`config.mk`:
```
export PLATFORM = asap7
export DESIGN_NAME = sd_card_detect
export DESIGN_NICKNAME = d
export VERILOG_FILES = /design/src/rtl/sd_card_detect.sv
export SDC_FILE = /design/constraint.sdc
export NUM_CORES = 1
export LEC_CHECK = 0
export BUFFER_PORTS_ARGS = -buffer_cell BUFx2_ASAP7_75t_R
export CORE_MARGIN = 1
export CORE_UTILIZATION = 35
export CORNER = TC
export CTS_CLUSTER_SIZE = 28
export DETAILED_ROUTE_END_ITERATION = 7
export SLEW_MARGIN = 20
export SYNTH_ARGS = -nofsm -noshare
export SYNTH_HDL_FRONTEND = slang
export SYNTH_SLANG_ARGS = --single-unit
```
`constraint.sdc`:
```
# times in ps, capacitances in fF
create_clock -name clk_i -period 610 [get_ports clk_i]
set_clock_uncertainty 20 [all_clocks]
set_input_delay 122 -clock clk_i [delete_from_list [all_inputs] [get_ports clk_i]]
set_output_delay 122 -clock clk_i [all_outputs]
set_load 0.5 [all_outputs]
```
`src/rtl/sd_card_detect.sv`:
```
// -----------------------------------------------------------------------------
// sd_card_detect
//
// Card-detect / write-protect front end for the SD host controller.
// Synchronises the raw card-detect and write-protect pins, debounces card
// presence and produces present-state levels plus one-cycle insertion and
// removal event pulses for the normal interrupt status logic.
//
// Parameters
//   DebounceCycles : consecutive equal samples needed to commit a presence
//                    change (>= 2)
//   SyncStages     : synchroniser depth on each raw pin (>= 2)
//
// Ports
//   clk_i                     : system clock
//   rst_i                     : asynchronous active-high reset
//   sd_cd_ni                  : raw card-detect pin, low = card present
//   sd_wp_i                   : raw write-protect pin
//   cd_test_sel_i             : 1 = use cd_test_level_i instead of the pin
//   cd_test_level_i           : test card-detect level, 1 = inserted
//   card_inserted_o           : debounced card presence
//   card_state_stable_o       : 1 when no debounce is in progress
//   card_detect_pin_level_o   : synchronised, inverted sd_cd_ni (undebounced)
//   write_protect_pin_level_o : synchronised sd_wp_i
//   card_insertion_o          : one-cycle pulse on committed 0->1 presence
//   card_removal_o            : one-cycle pulse on committed 1->0 presence
// -----------------------------------------------------------------------------
module sd_card_detect #(
  parameter int unsigned DebounceCycles = 65536,
  parameter int unsigned SyncStages     = 2
) (
  input  logic clk_i,
  input  logic rst_i,
  input  logic sd_cd_ni,
  input  logic sd_wp_i,
  input  logic cd_test_sel_i,
  input  logic cd_test_level_i,
  output logic card_inserted_o,
  output logic card_state_stable_o,
  output logic card_detect_pin_level_o,
  output logic write_protect_pin_level_o,
  output logic card_insertion_o,
  output logic card_removal_o
);

  localparam int unsigned CntW = $clog2(DebounceCycles + 1);
  localparam logic [CntW-1:0] CntFull = CntW'(DebounceCycles);
  localparam logic [CntW-1:0] CntLast = CntW'(DebounceCycles - 1);
  localparam logic [CntW-1:0] CntOne  = CntW'(1);

  generate
    if (DebounceCycles < 2) begin : g_bad_debounce
      $error("sd_card_detect: DebounceCycles must be at least 2");
    end
    if (SyncStages < 2) begin : g_bad_sync
      $error("sd_card_detect: SyncStages must be at least 2");
    end
  endgenerate

  typedef enum logic [1:0] {
    ST_SETTLE   = 2'd0,
    ST_STABLE   = 2'd1,
    ST_DEBOUNCE = 2'd2
  } state_e;

  // ---------------------------------------------------------------------------
  // Pin synchronisers. The cd chain resets to 1 so the block starts out
  // seeing "no card" and the inverted pin level output reads 0 in reset.
  // ---------------------------------------------------------------------------
  logic [SyncStages-1:0] cd_sync_q;
  logic [SyncStages-1:0] wp_sync_q;

  // NOTE: sequential state is assigned with non-blocking (<=) so every flop
  // samples the pre-edge value of its neighbours; blocking here would collapse
  // the synchroniser chain into a single stage.
  always_ff @(posedge clk_i or posedge rst_i) begin
    if (rst_i) begin
      cd_sync_q <= '1;
      wp_sync_q <= '0;
    end else begin
      cd_sync_q <= {cd_sync_q[SyncStages-2:0], sd_cd_ni};
      wp_sync_q <= {wp_sync_q[SyncStages-2:0], sd_wp_i};
    end
  end

  // Presence sample fed to the debouncer. The test level bypasses the
  // synchroniser (it comes from a register in our own clock domain) but is
  // still debounced, so toggling the select looks like an ordinary change.
  logic sample;
  assign sample = cd_test_sel_i ? cd_test_level_i : ~cd_sync_q[SyncStages-1];

  // ---------------------------------------------------------------------------
  // Debounce FSM
  // ---------------------------------------------------------------------------
  state_e          state_q;
  logic            ins_q;
  logic [CntW-1:0] cnt_q;
  logic            s_prev_q;
  logic            stable_q;
  logic            ins_pulse_q;
  logic            rem_pulse_q;

  always_ff @(posedge clk_i or posedge rst_i) begin
    if (rst_i) begin
      state_q     <= ST_SETTLE;
      ins_q       <= 1'b0;
      cnt_q       <= '0;
      s_prev_q    <= 1'b0;
      stable_q    <= 1'b0;
      ins_pulse_q <= 1'b0;
      rem_pulse_q <= 1'b0;
    end else begin
      ins_pulse_q <= 1'b0;
      rem_pulse_q <= 1'b0;
      s_prev_q    <= sample;

      case (state_q)
        // After reset the committed level is unknown: wait for a run of
        // equal samples, then adopt it. Only a present card raises an event.
        ST_SETTLE: begin
          if (sample == s_prev_q) begin
            if (cnt_q == CntFull) begin
              ins_q       <= sample;
              cnt_q       <= '0;
              state_q     <= ST_STABLE;
              stable_q    <= 1'b1;
              ins_pulse_q <= sample;
            end else begin
              cnt_q <= cnt_q + CntOne;
            end
          end else begin
            // The first sample of a new run counts as one.
            cnt_q <= CntOne;
          end
        end

        ST_STABLE: begin
          if (sample != ins_q) begin
            state_q  <= ST_DEBOUNCE;
            cnt_q    <= CntOne;
            stable_q <= 1'b0;
          end else begin
            cnt_q <= '0;
          end
        end

        ST_DEBOUNCE: begin
          if (sample == ins_q) begin
            // Glitch shorter than the debounce window: drop it silently.
            state_q  <= ST_STABLE;
            cnt_q    <= '0;
            stable_q <= 1'b1;
          end else if (cnt_q == CntLast) begin
            ins_q       <= sample;
            state_q     <= ST_STABLE;
            cnt_q       <= '0;
            stable_q    <= 1'b1;
            ins_pulse_q <= sample;
            rem_pulse_q <= ~sample;
          end else begin
            cnt_q <= cnt_q + CntOne;
          end
        end

        default: begin
          state_q  <= ST_SETTLE;
          cnt_q    <= '0;
          stable_q <= 1'b0;
        end
      endcase
    end
  end

  assign card_inserted_o           = ins_q;
  assign card_state_stable_o       = stable_q;
  assign card_insertion_o          = ins_pulse_q;
  assign card_removal_o            = rem_pulse_q;
  assign card_detect_pin_level_o   = ~cd_sync_q[SyncStages-1];
  assign write_protect_pin_level_o = wp_sync_q[SyncStages-1];

endmodule
```
`asap7_excerpts/config.mk`:
```
# Some lines of asap7/config.mk
# A value set with ?= is a default, which the design's own settings replace.
export DONT_USE_CELLS          = *x1p*_ASAP7* *xp*_ASAP7*
export DONT_USE_CELLS          += SDF* ICG*
export MIN_ROUTING_LAYER       ?= M2
export MIN_CLK_ROUTING_LAYER   ?= M4
export MAX_ROUTING_LAYER       ?= M7
```
`asap7_excerpts/tech.lef`:
```
# Some lines of asap7/lef/asap7_tech_1x_201209.lef
LAYER M2
  TYPE ROUTING ;
  DIRECTION HORIZONTAL ;
  WIDTH 0.018 ;
  PITCH 0.045 0.036 ;
END M2
LAYER M3
  TYPE ROUTING ;
  DIRECTION VERTICAL ;
  PITCH 0.036 ;
  WIDTH 0.018 ;
END M3
LAYER M4
  TYPE ROUTING ;
  DIRECTION HORIZONTAL ;
  PITCH 0.048 ;
  WIDTH 0.024 ;
END M4
LAYER M5
  TYPE ROUTING ;
  DIRECTION VERTICAL ;
  PITCH 0.048 ;
  WIDTH 0.024 ;
END M5
LAYER M6
  TYPE ROUTING ;
  DIRECTION HORIZONTAL ;
  PITCH 0.064 ;
  WIDTH 0.032 ;
END M6
LAYER M7
  TYPE ROUTING ;
  DIRECTION VERTICAL ;
  PITCH 0.064 ;
  WIDTH 0.032 ;
  TYPE ROUTING ;
  DIRECTION VERTICAL ;
END M7
# Some lines of asap7/lef/asap7sc7p5t_28_R_1x_220121a.lef
SITE asap7sc7p5t
  CLASS CORE ;
  SIZE 0.054 BY 0.270 ;
END asap7sc7p5t
```
`asap7_excerpts/setRC.tcl`:
```
# Some lines of asap7/setRC.tcl
# kohm/um and fF/um, for estimates until the routed wires are extracted.
set_layer_rc -layer M2 -resistance 4.62311E-02 -capacitance 1.84542E-01
set_layer_rc -layer M3 -resistance 3.63251E-02 -capacitance 1.53955E-01
set_layer_rc -layer M4 -resistance 2.03083E-02 -capacitance 1.89434E-01
set_layer_rc -layer M5 -resistance 1.93005E-02 -capacitance 1.71593E-01
set_layer_rc -layer M6 -resistance 1.18619E-02 -capacitance 1.76146E-01
set_layer_rc -layer M7 -resistance 1.25311E-02 -capacitance 1.47030E-01
set_wire_rc -signal -resistance 3.23151E-02 -capacitance 1.73323E-01
set_wire_rc -clock -resistance 5.13971E-02 -capacitance 1.44549E-01
```
`asap7_excerpts/cells.lib`:
```
/* Excerpt of the cell library that the flow read, with its values unchanged. Cells: for some kinds
   of gate, the type with the most total area after synthesis of the first run. It also covers part
   of the worst setup path after layout of the first run. Some of that path's arcs have their delay
   table, with only the index points near the path's slews and loads. Where several tables fit an
   arc's edges, the slowest sets its delay; tables that set no delay on this path are left out. All
   files have the units and conditions of the first. Everything else is left out. */
/* asap7/lib/NLDM/asap7sc7p5t_AO_RVT_TT_nldm_211120.lib.gz */
library (asap7sc7p5t_AO_RVT_TT_nldm_211120) {
  delay_model : table_lookup;
  capacitive_load_unit (1,ff);
  leakage_power_unit : "1pW";
  time_unit : "1ps";
  voltage_unit : "1V";
  nom_temperature : 25;
  nom_voltage : 0.7;
  operating_conditions (PVT_0P7V_25C) {
    process : 1;
    temperature : 25;
    voltage : 0.7;
  }
  lu_table_template (delay_template_7x7_x1) {
    variable_1 : input_net_transition;
    variable_2 : total_output_net_capacitance;
  }
  cell (AO21x2_ASAP7_75t_R) {
    area : 0.10206;
    pin (Y) {
      direction : output;
      function : "(A1 * A2) + (B)";
      timing () {
        related_pin : "B";
        timing_sense : positive_unate;
        timing_type : combinational;
        when : "(!A1 * A2)";
        cell_fall (delay_template_7x7_x1) {
          index_1 ("10, 20");
          index_2 ("11.52, 23.04, 46.08");
          values ( \
            "45.9498, 64.9904, 102.484", \
            "48.5355, 67.5817, 105.079" \
          );
        }
      }
    }
    pin (A1) {
      direction : input;
      capacitance : 0.556339;
    }
    pin (A2) {
      direction : input;
      capacitance : 0.5718;
    }
    pin (B) {
      direction : input;
      capacitance : 0.572446;
    }
  }
}
/* asap7/lib/NLDM/asap7sc7p5t_SEQ_RVT_TT_nldm_220123.lib */
library (asap7sc7p5t_SEQ_RVT_TT_nldm_220123) {
  lu_table_template (delay_template_7x7) {
    variable_1 : input_net_transition;
    variable_2 : total_output_net_capacitance;
  }
  cell (DFFASRHQNx1_ASAP7_75t_R) {
    area : 0.37908;
    leakage_power () {
      value : 288.555;
    }
    pin (QN) {
      direction : output;
      function : "IQN";
      timing () {
        related_pin : "CLK";
        timing_sense : non_unate;
        timing_type : rising_edge;
        cell_fall (delay_template_7x7) {
          index_1 ("40, 80, 160");
          index_2 ("2.88, 5.76, 11.52");
          values ( \
            "77.9739, 91.4094, 113.046", \
            "86.1947, 99.6339, 121.274", \
            "97.4044, 110.844, 132.466" \
          );
        }
      }
    }
    pin (CLK) {
      direction : input;
      capacitance : 0.462899;
    }
    pin (D) {
      direction : input;
      capacitance : 0.561679;
    }
    pin (RESETN) {
      direction : input;
      capacitance : 0.73979;
    }
    pin (SETN) {
      direction : input;
      capacitance : 1.07945;
    }
    ff (IQN,IQNN) {
      clear : "!SETN";
      clocked_on : "CLK";
      next_state : "!D";
      preset : "!RESETN";
    }
  }
}
/* asap7/lib/NLDM/asap7sc7p5t_SIMPLE_RVT_TT_nldm_211120.lib.gz */
library (asap7sc7p5t_SIMPLE_RVT_TT_nldm_211120) {
  lu_table_template (delay_template_7x7_x1) {
    variable_1 : input_net_transition;
    variable_2 : total_output_net_capacitance;
  }
  cell (AND3x1_ASAP7_75t_R) {
    area : 0.08748;
    leakage_power () {
      value : 100.76;
    }
    pin (Y) {
      direction : output;
      function : "(A * B * C)";
    }
    pin (A) {
      direction : input;
      capacitance : 0.589755;
    }
    pin (B) {
      direction : input;
      capacitance : 0.553015;
    }
    pin (C) {
      direction : input;
      capacitance : 0.55229;
    }
  }
  cell (AND3x2_ASAP7_75t_R) {
    area : 0.10206;
    pin (Y) {
      direction : output;
      function : "(A * B * C)";
      timing () {
        related_pin : "B";
        timing_sense : positive_unate;
        timing_type : combinational;
        cell_fall (delay_template_7x7_x1) {
          index_1 ("20, 40, 80");
          index_2 ("1.44, 2.88");
          values ( \
            "22.4304, 25.3431", \
            "28.5514, 31.5781", \
            "36.8489, 40.1069" \
          );
        }
      }
    }
    pin (A) {
      direction : input;
      capacitance : 0.590458;
    }
    pin (B) {
      direction : input;
      capacitance : 0.550805;
    }
    pin (C) {
      direction : input;
      capacitance : 0.584114;
    }
  }
  cell (NAND2x1_ASAP7_75t_R) {
    area : 0.08748;
    leakage_power () {
      value : 91.2355;
    }
    pin (Y) {
      direction : output;
      function : "(!A) + (!B)";
    }
    pin (A) {
      direction : input;
      capacitance : 0.990183;
    }
    pin (B) {
      direction : input;
      capacitance : 0.990331;
    }
  }
  cell (OR4x1_ASAP7_75t_R) {
    area : 0.10206;
    pin (Y) {
      direction : output;
      function : "(A) + (B) + (C) + (D)";
      timing () {
        related_pin : "B";
        timing_sense : positive_unate;
        timing_type : combinational;
        cell_fall (delay_template_7x7_x1) {
          index_1 ("40, 80");
          index_2 ("2.88, 5.76");
          values ( \
            "52.866, 63.899", \
            "60.4896, 71.8317" \
          );
        }
      }
      timing () {
        related_pin : "D";
        timing_sense : positive_unate;
        timing_type : combinational;
        cell_fall (delay_template_7x7_x1) {
          index_1 ("20, 40");
          index_2 ("0.72, 1.44, 2.88");
          values ( \
            "39.549, 43.6281, 50.2253", \
            "42.9612, 47.0284, 53.5922" \
          );
        }
      }
    }
    pin (A) {
      direction : input;
      capacitance : 0.596175;
    }
    pin (B) {
      direction : input;
      capacitance : 0.551855;
    }
    pin (C) {
      direction : input;
      capacitance : 0.547777;
    }
    pin (D) {
      direction : input;
      capacitance : 0.567232;
    }
  }
  cell (OR5x1_ASAP7_75t_R) {
    area : 0.11664;
    pin (Y) {
      direction : output;
      function : "(A) + (B) + (C) + (D) + (E)";
      timing () {
        related_pin : "A";
        timing_sense : positive_unate;
        timing_type : combinational;
        cell_fall (delay_template_7x7_x1) {
          index_1 ("40, 80");
          index_2 ("1.44, 2.88, 5.76, 11.52");
          values ( \
            "49.4377, 56.6735, 68.7139, 89.2753", \
            "58.7202, 66.1094, 78.1715, 98.5103" \
          );
        }
      }
    }
    pin (A) {
      direction : input;
      capacitance : 0.516661;
    }
    pin (B) {
      direction : input;
      capacitance : 0.469667;
    }
    pin (C) {
      direction : input;
      capacitance : 0.468006;
    }
    pin (D) {
      direction : input;
      capacitance : 0.468636;
    }
    pin (E) {
      direction : input;
      capacitance : 0.505944;
    }
  }
}
```
# Word-level counts from Yosys, hierarchy flattened
# Index checks and enable logic that the tools add are counted.
# op_classes
n_eq_ne	13
mux	32
reduce_logical	4
n_bitwise	2
add_sub_neg	1
# op_table
cell	count
17-bit 2-to-1 mux	4
17-bit case mux with 3 select lines	1
1-bit 2-to-1 mux	18
17-bit by 1-bit adder with 17-bit output, second input constant	1
17-bit by 16-bit equality test with 1-bit output, second input constant	1
17-bit equality test, second input constant	1
2-bit 2-to-1 mux	5
2-bit inequality test, second input constant	5
2-bit case mux with 3 select lines	1
5-bit AND reduction	1
1-bit case mux with 2 select lines	2
4-bit AND reduction	1
3-bit inequality test, second input constant	1
1-bit case mux with 3 select lines	1
1-bit equality test	2
2-bit by 1-bit equality test with 1-bit output, second input constant	1
2-bit equality test, second input constant	1
2-bit logical NOT	1
1-bit NOT	2
2-bit nonzero test	1
1-bit inequality test	1
# word_totals
reg_bits	28
word_cells	61
in_bits	6
out_inout_bits	6

# Depth between registers and ports, before layout
# Gate-level depths: netlist of the first run.
# logic_depth
word_depth	6
depth_mapped	8
mapped_depth_nobuf	6

# Worst setup path before layout of the first run
# Ideal clock, no wire load.
# synth_path
path_kind	input to register
start	in cd_test_level_i
end	reg cnt_q[13]
required_ps	570.1
n_path_buf	2
setup_slack_ps	239.3
setup_ps	19.9
cell_stages	8
t_arrival_ps	330.9
path_cell_list	AND2x2 -> AO21x1 -> BUFx2 -> XNOR2x2 -> AND3x2 -> AO21x2 -> BUFx6f -> AND3x2
# synth_via
elab_chain_len	4
word_cells_on_any_way	6
classes_between	eq/ne: 2; mux: 4
# synth_lines
item	line_no	rtl
start, declared	37	input logic cd_test_level_i,
1-bit 2-to-1 mux *	90	assign sample = cd_test_sel_i ? cd_test_level_i : ~cd_sync_q[SyncStages-1];
via sample	89	logic sample;
1-bit equality test, on equally long branches	148, 121	
17-bit 2-to-1 mux, on equally long branches	148, 121	
17-bit case mux with 3 select lines *	117	case (state_q)
end signal, assigned	129	cnt_q <= cnt_q + CntOne;
end signal, assigned	133	cnt_q <= CntOne;
end signal, assigned	161	cnt_q <= cnt_q + CntOne;
end, declared	97	logic [CntW-1:0] cnt_q;
# The timed path passes the listed nets; every way through them passes the cells marked *.
# A chain may end at the register's enable or synchronous reset.

# Worst setup path after layout of the first run
# layout_path
start	reg cnt_q[0]
end	reg cnt_q[9]
# layout_via
elab_chain_len	4
word_cells_on_any_way	8
classes_between	add/sub: 1; eq/ne: 2; mux: 5
# layout_lines
item	line_no	rtl
start signal, assigned	129	
start signal, assigned	133	
start signal, assigned	140	cnt_q <= CntOne;
17-bit by 1-bit adder with 17-bit output, or another cell as far along	129, 161	
17-bit 2-to-1 mux, on equally long branches	153, 122	
17-bit 2-to-1 mux, on equally long branches	148, 121	
17-bit case mux with 3 select lines *	117	
# Mark *: on every way between the ends. The rest lies on a longest branch, timed or not.

# Cells and area after synthesis of the first run, for the excerpt's cell types
# synth_cells_by_type
lib_cell	count	area_um2
DFFASRHQNx1	27	10.235
NAND2x1	13	1.137
AND3x1	11	0.962
AND3x2	8	0.816
OR4x1	4	0.408
OR5x1	1	0.117
AO21x2	1	0.102
types not in the excerpt (23)	63	6.065
total	128	19.843

# Worst setup path after layout of the first run, arc by arc
# With extracted wires. A load is pins plus wire; the timer also models wire resistance, so a delay can differ from the table's value at that load.
# layout_launch
path_kind	register to register
launch_clk_at_ps	51.0
# layout_arcs
lib_cell	arc	edges	input_wire_delay_ps	input_slew_ps	fanout	load_cap_fF	cell_delay_ps
DFFASRHQNx1	CLK->QN	rise->fall	0.0	44.3	6	4.75	87.3
OR5x1	A->Y	fall->fall	0.3	53.1	8	5.46	70.3
OR4x1	B->Y	fall->fall	0.2	50.7	4	3.01	55.3
OR4x1	D->Y	fall->fall	0.3	30.9	3	2.35	49.5
AND3x2	B->Y	fall->fall	0.3	26.5	4	2.62	26.7
AO21x2	B->Y	fall->fall	0.3	14.0	16	12.07	46.8
AND3x2	B->Y	fall->fall	2.3	49.7	1	0.71	29.0
# layout_path_end
t_arrival_ps	419.7
required_ps	642.3
setup_slack_ps	222.7

==> results of run 1 <==
-- registers in the layout, indices dropped and copies added (netlist names) --
signal            cells
cnt_q                17
cd_sync_q             2
state_q               2
wp_sync_q             2
card_inserted_o       1
card_insertion_o      1
card_removal_o        1
s_prev_q              1
-- stage by stage --
step           cells  hold WS (ps)  power (W)  worst slack [ps]
2_1_floorplan    154          26.6  0.0000952               239
6_report         220          24.4   0.000126               223
3_3_place_gp     216          26.6  0.0000998               214
4_1_cts          220          24.4   0.000127               224
5_1_grt          220          27.1   0.000131               212
3_5_place_dp     216          26.9   0.000100               211
-- layer usage --
| metal | vias to the layer above | routed length [um] |
|---|---|---|
| M1 | 484 | - |
| M2 | 702 | 132 |
| M3 | 50 | 146 |
| M4 | 6 | 21 |
| M5 | 0 | 5 |
| M6 | 0 | 0 |
| M7 | - | 0 |
-- cells by family (layout without fill, tap and decap cells) --
logic type / after synthesis / count (layout)
buffers and inverters: 15 / 27
xor gates and xnor gates: 5 / 5
AOI/OAI and AO/OA: 15 / 15
DFF: 27 / 27
and+or+nand+nor: 65 / 65
other: 1 / 27
-- cells in the final DEF, fill, tap and decap left out, types with 4 or more instances in the layout --
cell / instances
OR2x2: 8
OR4x1: 4
OR3x1: 6
DFFASRHQNx1: 27
AND2x2: 4
TIEHIx1: 27
AND3x1: 11
NAND2x1: 13
BUFx2: 14
INVx1: 12
AND3x2: 8
AO21x1: 5
-- area by class of cell --
type	instances	share of cell area (%)
tap	54	6.71
inverter	12	2.24
tie	27	5.03
multi-input combinational	85	37.2
clock buffer	4	1.80
timing repair buffer	11	3.42
sequential	27	43.6
-- worst max path at each step --
stage,to,slack (ps)
final,cnt_q[9],223
after global routing,cnt_q[8],212
after CTS,cnt_q[9],224
after detailed placement,cnt_q[13],211
after global placement,cnt_q[13],214
after floorplan,cnt_q[13],239
-- where the power goes --
group	internal (W)	switching (W)
logic	0.0000248	0.0000253
registers	0.0000417	0.00000712
clock network	0.0000120	0.0000154
-- critical path: stages, from the launching register on --
cell         delay [ps]
DFFASRHQNx1          87
OR5x1                70
OR4x1                55
OR4x1                50
AND3x2               27
AO21x2               47
AND3x2               29
==> results_dict.tcl, run 1 <==
set metrics [dict create \
    status "complete, no violations" \
    min_delay_path_depth 1 \
    grt_pass1_wl_um 520 \
    worstReg2RegStart "cnt_q[0]" \
    grt_max_degree 28 \
    ys_seq_area_share_pct 51.6 \
    ir_drop_mv 1.36 \
    n_fill_cell 277 \
    synth_flop_cell "DFFASRHQNx1" \
    path_class "reg -> reg" \
    clkSlewWorstSetupHoldPaths_ps 45 \
    drc_errors 0 \
    p_per_area_nw_per_um2 5380 \
    setup_viol 0 \
    diodes 0 \
    drtPass1Iterations 3 \
    yosysTopAreaCell "DFFASRHQNx1" \
    ys_warn_count 1 \
    post_synth_fa_ha_maj_area_fraction_pct 0 \
    grt_overflow 0 \
    setup_tns_ps 0 \
    cp_data_required_time_ps 642 \
    area.growth.synth_to_final_pct 18.3 \
    grt_use_m4_pct 1.38 \
    worstSetupEndpointType "flip-flop" \
    clock-sinks 27 \
    fin_nets 173 \
    post_drt_wl_per_cell_um 1.39 \
    viasPerCell 5.65 \
    r2r_slack_ps 223 \
    yosysTopAreaCellShare_pct 51.6 \
    multiInputGateArea_um2 8.73 \
    yosysMostFrequentCell "DFFASRHQNx1" \
    synth_comb_area_leader "simple AND/OR/NAND/NOR gates" \
    cts_tree "done" \
    die_area_um2 90.8 \
    slew_headroom_pct 25.3 \
    drtAntennaViolNets 0 \
    place_area_um2 23.1 \
    tightest_slew_ps 239 \
    rows 27 \
    cp-startpoint "cnt_q[0]" \
    syn_inst 128 \
    period_share_pct 63.5 \
    clockBufferDepth 2 \
    max_cap_violations 0 \
    yosys.area_share.simple_pct 31.4 \
    timing.rr.end "cnt_q[9]" \
    synth_xor_area_share_pct 4.04 \
    yosys_register_bits 27 \
    die_w_um 9.53 \
    startpoint_type "flip-flop" \
    synth_common_cells "DFFASRHQNx1, NAND2x1, INVx1" \
    ctsHtreeMaxLevel 1 \
    hold_path_class "reg -> reg" \
    io_buffers 11 \
    use_m3_pct 8.68 \
    core_um2 54.3 \
    cts_hold_buffers 0 \
    clk_latency_ps 51 \
    synth_area_um2 19.8 \
    fmax_mhz 2580 \
    start_util_pct 36.5 \
    grt_util_m2_pct 10.4 \
    routed_wl_um 305 \
    slew_viol_final 0 \
    rsz0062_at_grt "false" \
    grt_pass1_vias 1204 \
    cp_max_fo 16 \
    synthDistinctLibCells 30 \
    dieHeight_um 9.53 \
    postCtsSetupBuffers 0 \
    p_leak_nw 14.7 \
    pin_count 12 \
    critPathArrivalTime_ps 420 \
    reg2regPathDepth 6 \
    cts-resized-gates 0 \
    dp_hpwl_um 227 \
    root_buffer "BUFx2" \
    synth_compound_area_share_pct 8.52 \
    hold_viol_final 0 \
    regArea_um2 10.2 \
    grt.total_usage_pct 4.44 \
    hold_path_startpoint "wp_sync_q[0]" \
    routabilityCongestion 0.506 \
    num_vias 1242 \
    grt_busiest_layer "M2" \
    drive_gt1_share_pct 28.3 \
    min_to "wp_sync_q[1]" \
    ys_async_sr_fraction_pct 100 \
    fin_area_um2 23.5 \
    min_period_ps 387 \
    cts_buffers 3 \
    drt_iter0_markers 11 \
    avgSynthCellArea_um2 0.155 \
    synth_area_leaders "DFFASRHQNx1, NAND2x1, AND3x1, AND3x2, OR2x2" \
    final_util_pct 43.2 \
]
Power figures use the tool's default switching activity.
==> run 2: changes to the inputs <==
==> constraint.sdc (replaced) <==
# times in ps, capacitances in fF
create_clock -name clk_i -period 340 [get_ports clk_i]
set_clock_uncertainty 20 [all_clocks]
set_input_delay 68 -clock clk_i [delete_from_list [all_inputs] [get_ports clk_i]]
set_output_delay 68 -clock clk_i [all_outputs]
set_load 0.5 [all_outputs]
==> run 2 against run 1 <==
  * Register-to-register slack worse by 210 ps
  * Sequential share of layout area is 3.0 points lower
  * First-iteration DRC count up 36%
  * Core utilization rose by 3.2 points
  * Worst hold slack worse by 19 ps
  * Die area unchanged
  * Setup slack got worse by 210 ps
  * Cell area grew 7.5%
  * Via count up 11%
  * Clock-buffer cell count is the same
  * Critical path depth did not move
  * Highest routed layer unchanged
  * Sequential cell count unchanged
  * Largest power group unchanged
==> results_dict.tcl, run 2 (synthesis gave the netlist of run 1 again) <==
set metrics [dict create \
    min_period_ps 329 \
    p_leak_nw 18.2 \
    tightest_slew_ps 130 \
    setup_viol 0 \
    post_drt_wl_per_cell_um 1.48 \
    switchingPower_w 0.0000901 \
    core_um2 54.3 \
    n_fill_cell 292 \
    final_util_pct 46.5 \
    power_w 0.000228 \
    drt_iter0_markers 15 \
    swShare_pct 39.5 \
    rows 27 \
    m4_wirelength_um 34 \
    crit_top_cell "OR4x1" \
    worstReg2RegStart "cnt_q[4]" \
    startpoint_type "flip-flop" \
    diodes 0 \
    regMostFlops "cnt_q" \
    area.growth.synth_to_final_pct 27.2 \
    slew_viol_final 0 \
    drtPass1Iterations 3 \
    largest_reg_flops 17 \
    die_area_um2 90.8 \
    hold_path_startpoint "sd_wp_i" \
    clk_latency_ps 51 \
    crit_path_top_delay_cell "DFFASRHQNx1" \
    hold_viol_final 0 \
    slowest_delay_ps 68 \
    ir_drop_mv 1.93 \
    worstSetupEndpointType "flip-flop" \
    p_int_w 0.000138 \
    postCtsSetupBuffers 0 \
    reg2regPathDepth 6 \
    status "complete, no violations" \
    timing.rr.end "cnt_q[7]" \
    die_w_um 9.53 \
    max_cap_violations 0 \
    cts_tree "done" \
    routed_wl_um 358 \
    m3WireLength_um 173 \
    io_buffers 11 \
    dr.max_layer_used "M5" \
    r2r_slack_ps 11 \
    cp_data_required_time_ps 372 \
    seqPwrFrac_pct 36.5 \
    pin_count 12 \
    drt-m2-wl_um 145 \
    dieHeight_um 9.53 \
    cp_num_buf_inv 0 \
    num_vias 1376 \
    grt.total_usage_pct 4.96 \
    root_buffer "BUFx2" \
    fin_nets 195 \
    regArea_um2 10.2 \
    min_to "wp_sync_q[0]" \
    drc_errors 0 \
    grt_max_degree 17 \
    multiInputGateArea_um2 8.82 \
    clock-sinks 27 \
    cp_top_family "simple AND/OR/NAND/NOR gates" \
    grt_pass1_vias 1292 \
    drtAntennaViolNets 0 \
    cp_max_fo 8 \
    grt_pass1_wl_um 582 \
    min_delay_path_depth 2 \
    final_cell_mix "DFFASRHQNx1, TIEHIx1, BUFx3, BUFx2, NAND2x1" \
    clockBufferDepth 2 \
    grt_overflow 0 \
    pwr-share-clk_pct 17.5 \
    cts_buffers 3 \
    start_util_pct 36.5 \
    p_per_area_nw_per_um2 9050 \
    pwr-share-comb_pct 46.0 \
    viasPerCell 5.69 \
    path_class "reg -> reg" \
    rsz0062_at_grt "false" \
    clkSlewWorstSetupHoldPaths_ps 45 \
    ctsHtreeMaxLevel 1 \
    period_share_pct 96.7 \
    dp_hpwl_um 273 \
    hold_path_class "in -> reg" \
    fmax_mhz 3040 \
    slew_headroom_pct 59.3 \
    routabilityCongestion 0.518 \
    critPathArrivalTime_ps 360 \
    drive_gt1_share_pct 36.2 \
    worstPathCellList "OR5x1, OR4x1, OR4x1, AND3x2, AO21x1, AND3x1" \
]
-- run 2: changes by cell type in the layout (fill, tap and decap cells not counted), sizes merged --
cell / previous run / this run
BUF: 15 / 36
AO21: 6 / 7
-- run 2: final cells by class --
class | count | share of cell area, %
Multi-Input combinational cell | 86 | 35.0
Tie cell | 27 | 4.68
Sequential cell | 27 | 40.6
Timing Repair Buffer | 32 | 10.3
Clock buffer | 4 | 1.16
Tap cell | 54 | 6.24
Inverter | 12 | 2.08
-- run 2: what timing repair did --
item / 4_1_cts / 5_1_grt
resized for setup: 0 / 0
hold buffers: 2 / 0
endpoints found under the hold margin: 2 / 0
endpoints found under the setup margin: 0 / 8
-- run 2: metrics by stage --
step / TNS [ps] / worst slack (ps) / cell area (um2) / hold slack, ps / cells
after global routing: 0 / 3.05 / 25.2 / 3.99 / 242
final: 0 / 11.2 / 25.2 / 5.37 / 242
after floorplan: -276 / -26.1 / 21.0 / 26.6 / 154
after global placement: 0 / 11.1 / 24.7 / 26.9 / 235
after CTS: 0 / 4.31 / 25.2 / 5.80 / 241
after detailed placement: 0 / 6.69 / 24.7 / 27.5 / 235
-- run 2: worst max path at each step --
stage | slack, ps | start | depth (start not counted) | to
5_1_grt | 3 | cnt_q[4] | 6 | cnt_q[5]
3_3_place_gp | 11 | cnt_q[4] | 6 | cnt_q[1]
6_report | 11 | cnt_q[4] | 6 | cnt_q[7]
2_1_floorplan | -26 | cnt_q[0] | 8 | cnt_q[15]
4_1_cts | 4 | cnt_q[4] | 6 | cnt_q[9]
3_5_place_dp | 7 | cnt_q[4] | 6 | cnt_q[15]
-- run 2: metal layers --
metal	up-vias	global-route usage [%]
M7	-	0
M6	0	0
M5	0	1.30
M4	5	1.42
M3	68	9.88
M2	773	11.5
M1	530	-
-- run 2: power by group through the flow --
stage | registers (W) | logic, W | clock network (W)
2_1_floorplan | 0.0000885 | 0.0000823 | 0
3_5_place_dp | 0.0000858 | 0.000101 | 0
6_report | 0.0000833 | 0.000105 | 0.0000399
3_3_place_gp | 0.0000858 | 0.000100 | 0
4_1_cts | 0.0000834 | 0.000102 | 0.0000397
5_1_grt | 0.0000842 | 0.000110 | 0.0000419
-- run 2: worst reg2reg max path, stage delays in order, from the launching register on --
cell and delay (ps):
DFFASRHQNx1 68, OR5x1 53, OR4x1 42, OR4x1 48
AND3x2 29, AO21x1 43, AND3x1 27
==> run 3: changes to the inputs <==
--- a/config.mk
+++ b/config.mk
@@ -7,10 +7,11 @@
 export LEC_CHECK = 0
 export BUFFER_PORTS_ARGS = -buffer_cell BUFx2_ASAP7_75t_R
 export CORE_MARGIN = 1
-export CORE_UTILIZATION = 35
+export CORE_UTILIZATION = 53
 export CORNER = TC
 export CTS_CLUSTER_SIZE = 28
 export DETAILED_ROUTE_END_ITERATION = 7
+export PLACE_DENSITY = 0.76
 export SLEW_MARGIN = 20
 export SYNTH_ARGS = -nofsm -noshare
 export SYNTH_HDL_FRONTEND = slang
==> run 3 against run 2 <==
  * Routed wire length grew 0.56%
  * Global-route usage grew 1.9 points
  * Maximum frequency grew 0.76%
  * Critical endpoint is now card_insertion_o
  * Sequential power is essentially flat
  * Die area shrank 27%
  * Critical path depth grew 1
  * Combinational power is essentially flat
  * Highest routed layer unchanged
  * Cell count shrank 4.1%
  * Worst hold slack gained 0.82 ps
==> results_dict.tcl, run 3 (synthesis gave the netlist of run 1 again) <==
set metrics [dict create \
    rows 22 \
    die_area_um2 65.9 \
    path_class "reg -> reg" \
    grt_pass1_vias 1287 \
    max_cap_violations 0 \
    slowest_delay_ps 73 \
    largest_reg_flops 17 \
    drive_gt1_share_pct 36.2 \
    root_buffer "BUFx2" \
    tightest_slew_ps 107 \
    io_buffers 11 \
    drt_iter0_markers 32 \
    viasPerCell 6.00 \
    ir_drop_mv 3.86 \
    setup_viol 0 \
    slew_headroom_pct 66.6 \
    hold_viol_final 0 \
    rsz0062_at_grt "false" \
    cp_data_required_time_ps 356 \
    drc_errors 0 \
    p_leak_nw 18.3 \
    cts_buffers 3 \
    grt_overflow 0 \
    slew_viol_final 0 \
    fin_nets 195 \
    cts-resized-gates 0 \
    worstSetupEndpointType "flip-flop" \
    p_per_area_nw_per_um2 9110 \
    num_vias 1391 \
    min_delay_path_depth 2 \
    clkSlewWorstSetupHoldPaths_ps 43 \
    grt.total_usage_pct 6.85 \
    clock-sinks 27 \
    reg2regPathDepth 7 \
    area.growth.synth_to_final_pct 26.0 \
    post_drt_wl_per_cell_um 1.55 \
    clockBufferDepth 2 \
    dp_hpwl_um 271 \
    cp_max_fo 4 \
    drtAntennaViolNets 0 \
    routabilityCongestion 0.479 \
    crit_path_top_delay_cell "DFFASRHQNx1" \
    grt_max_degree 18 \
    crit_top_cell "OR4x1" \
    start_util_pct 55.2 \
    final_cell_mix "DFFASRHQNx1, TIEHIx1, BUFx3, BUFx2, NAND2x1" \
    preCtsSetupSlack_ps 2.46 \
    core_um2 35.9 \
    setup_tns_ps 0 \
    n_fill_cell 193 \
    period_share_pct 96.0 \
    clk_latency_ps 50 \
    pin_count 12 \
    grt_pass1_wl_um 584 \
    startpoint_type "flip-flop" \
    diodes 0 \
    critPathArrivalTime_ps 343 \
    ctsHtreeMaxLevel 1 \
    status "complete, no violations" \
    cts_tree "done" \
    dieHeight_um 8.12 \
    min_period_ps 326 \
    fmax_mhz 3060 \
    regMostFlops "cnt_q" \
    worstPathCellList "OR4x1, OR4x1, BUFx3, OR2x2, NOR3x1, AND3x1, OA21x2" \
    drtPass1Iterations 2 \
    final_util_pct 69.6 \
    fin_ws_ps 13.7 \
    hold_path_class "in -> reg" \
    routed_wl_um 360 \
    die_w_um 8.12 \
]
==> run 3: layer usage <==
layer	wire length, um	share of wire (%)	up-vias	GRT usage, %
M7	0	0	-	0
M6	0	0	0	0
M2	125	35	774	14.1
M4	29	8.1	8	1.56
M1	-	-	530	-
M5	7	1.9	0	1.83
M3	197	55	79	15.6
==> run 3: worst paths after layout <==
check	from	to	slack [ps]
worst max-delay path	cnt_q[8]	card_insertion_o	14
worst min-delay path	sd_wp_i	wp_sync_q[0]	6
worst max register to register	cnt_q[8]	card_insertion_o	14
worst min register to register	cd_sync_q[0]	cd_sync_q[1]	24
max in group asynchronous	rst_i	cd_sync_q[1]	203
min in group asynchronous	rst_i	cnt_q[13]	12
==> run 3: final cells by class <==
cell class	instances	area, um2	area share, %
Sequential cell	27	10.2	40.9
Multi-Input combinational cell	86	8.82	35.3
Timing Repair Buffer	32	2.67	10.7
Tap cell	44	1.28	5.13
Tie cell	27	1.18	4.72
Inverter	12	0.525	2.10
Clock buffer	4	0.292	1.17
==> run 3: power by group <==
part	leakage (nW)	switching, W	internal, W
sequential	4.12	0.00000838	0.0000748
combinational	13.9	0.0000541	0.0000516
clock	0.273	0.0000269	0.0000121
==> run 3: what timing repair did <==
item                                    in CTS  in global routing
setup buffers                                1                  0
hold buffers                                 2                  0
endpoints found under the setup margin       6                  5
cloned                                       0                  1
hold endpoints to repair                     2                  0
==> run 3: metrics by stage <==
stage | total power [W] | cells | hold WS, ps | instance area [um2]
after global placement | 0.000184 | 224 | 26.6 | 24.4
after detailed placement | 0.000186 | 224 | 27.0 | 24.4
final | 0.000228 | 232 | 6.19 | 25.0
after CTS | 0.000225 | 231 | 5.59 | 24.9
after floorplan | 0.000171 | 154 | 26.6 | 21.0
after global routing | 0.000235 | 232 | 3.05 | 25.0
==> run 3: worst max-delay path: cells and delay by family, from the launching register on <==
kind | cells | cell delay [ps]
simple gates | 5 | 174
flops | 1 | 73
buf+inv | 1 | 23
compound gates | 1 | 21
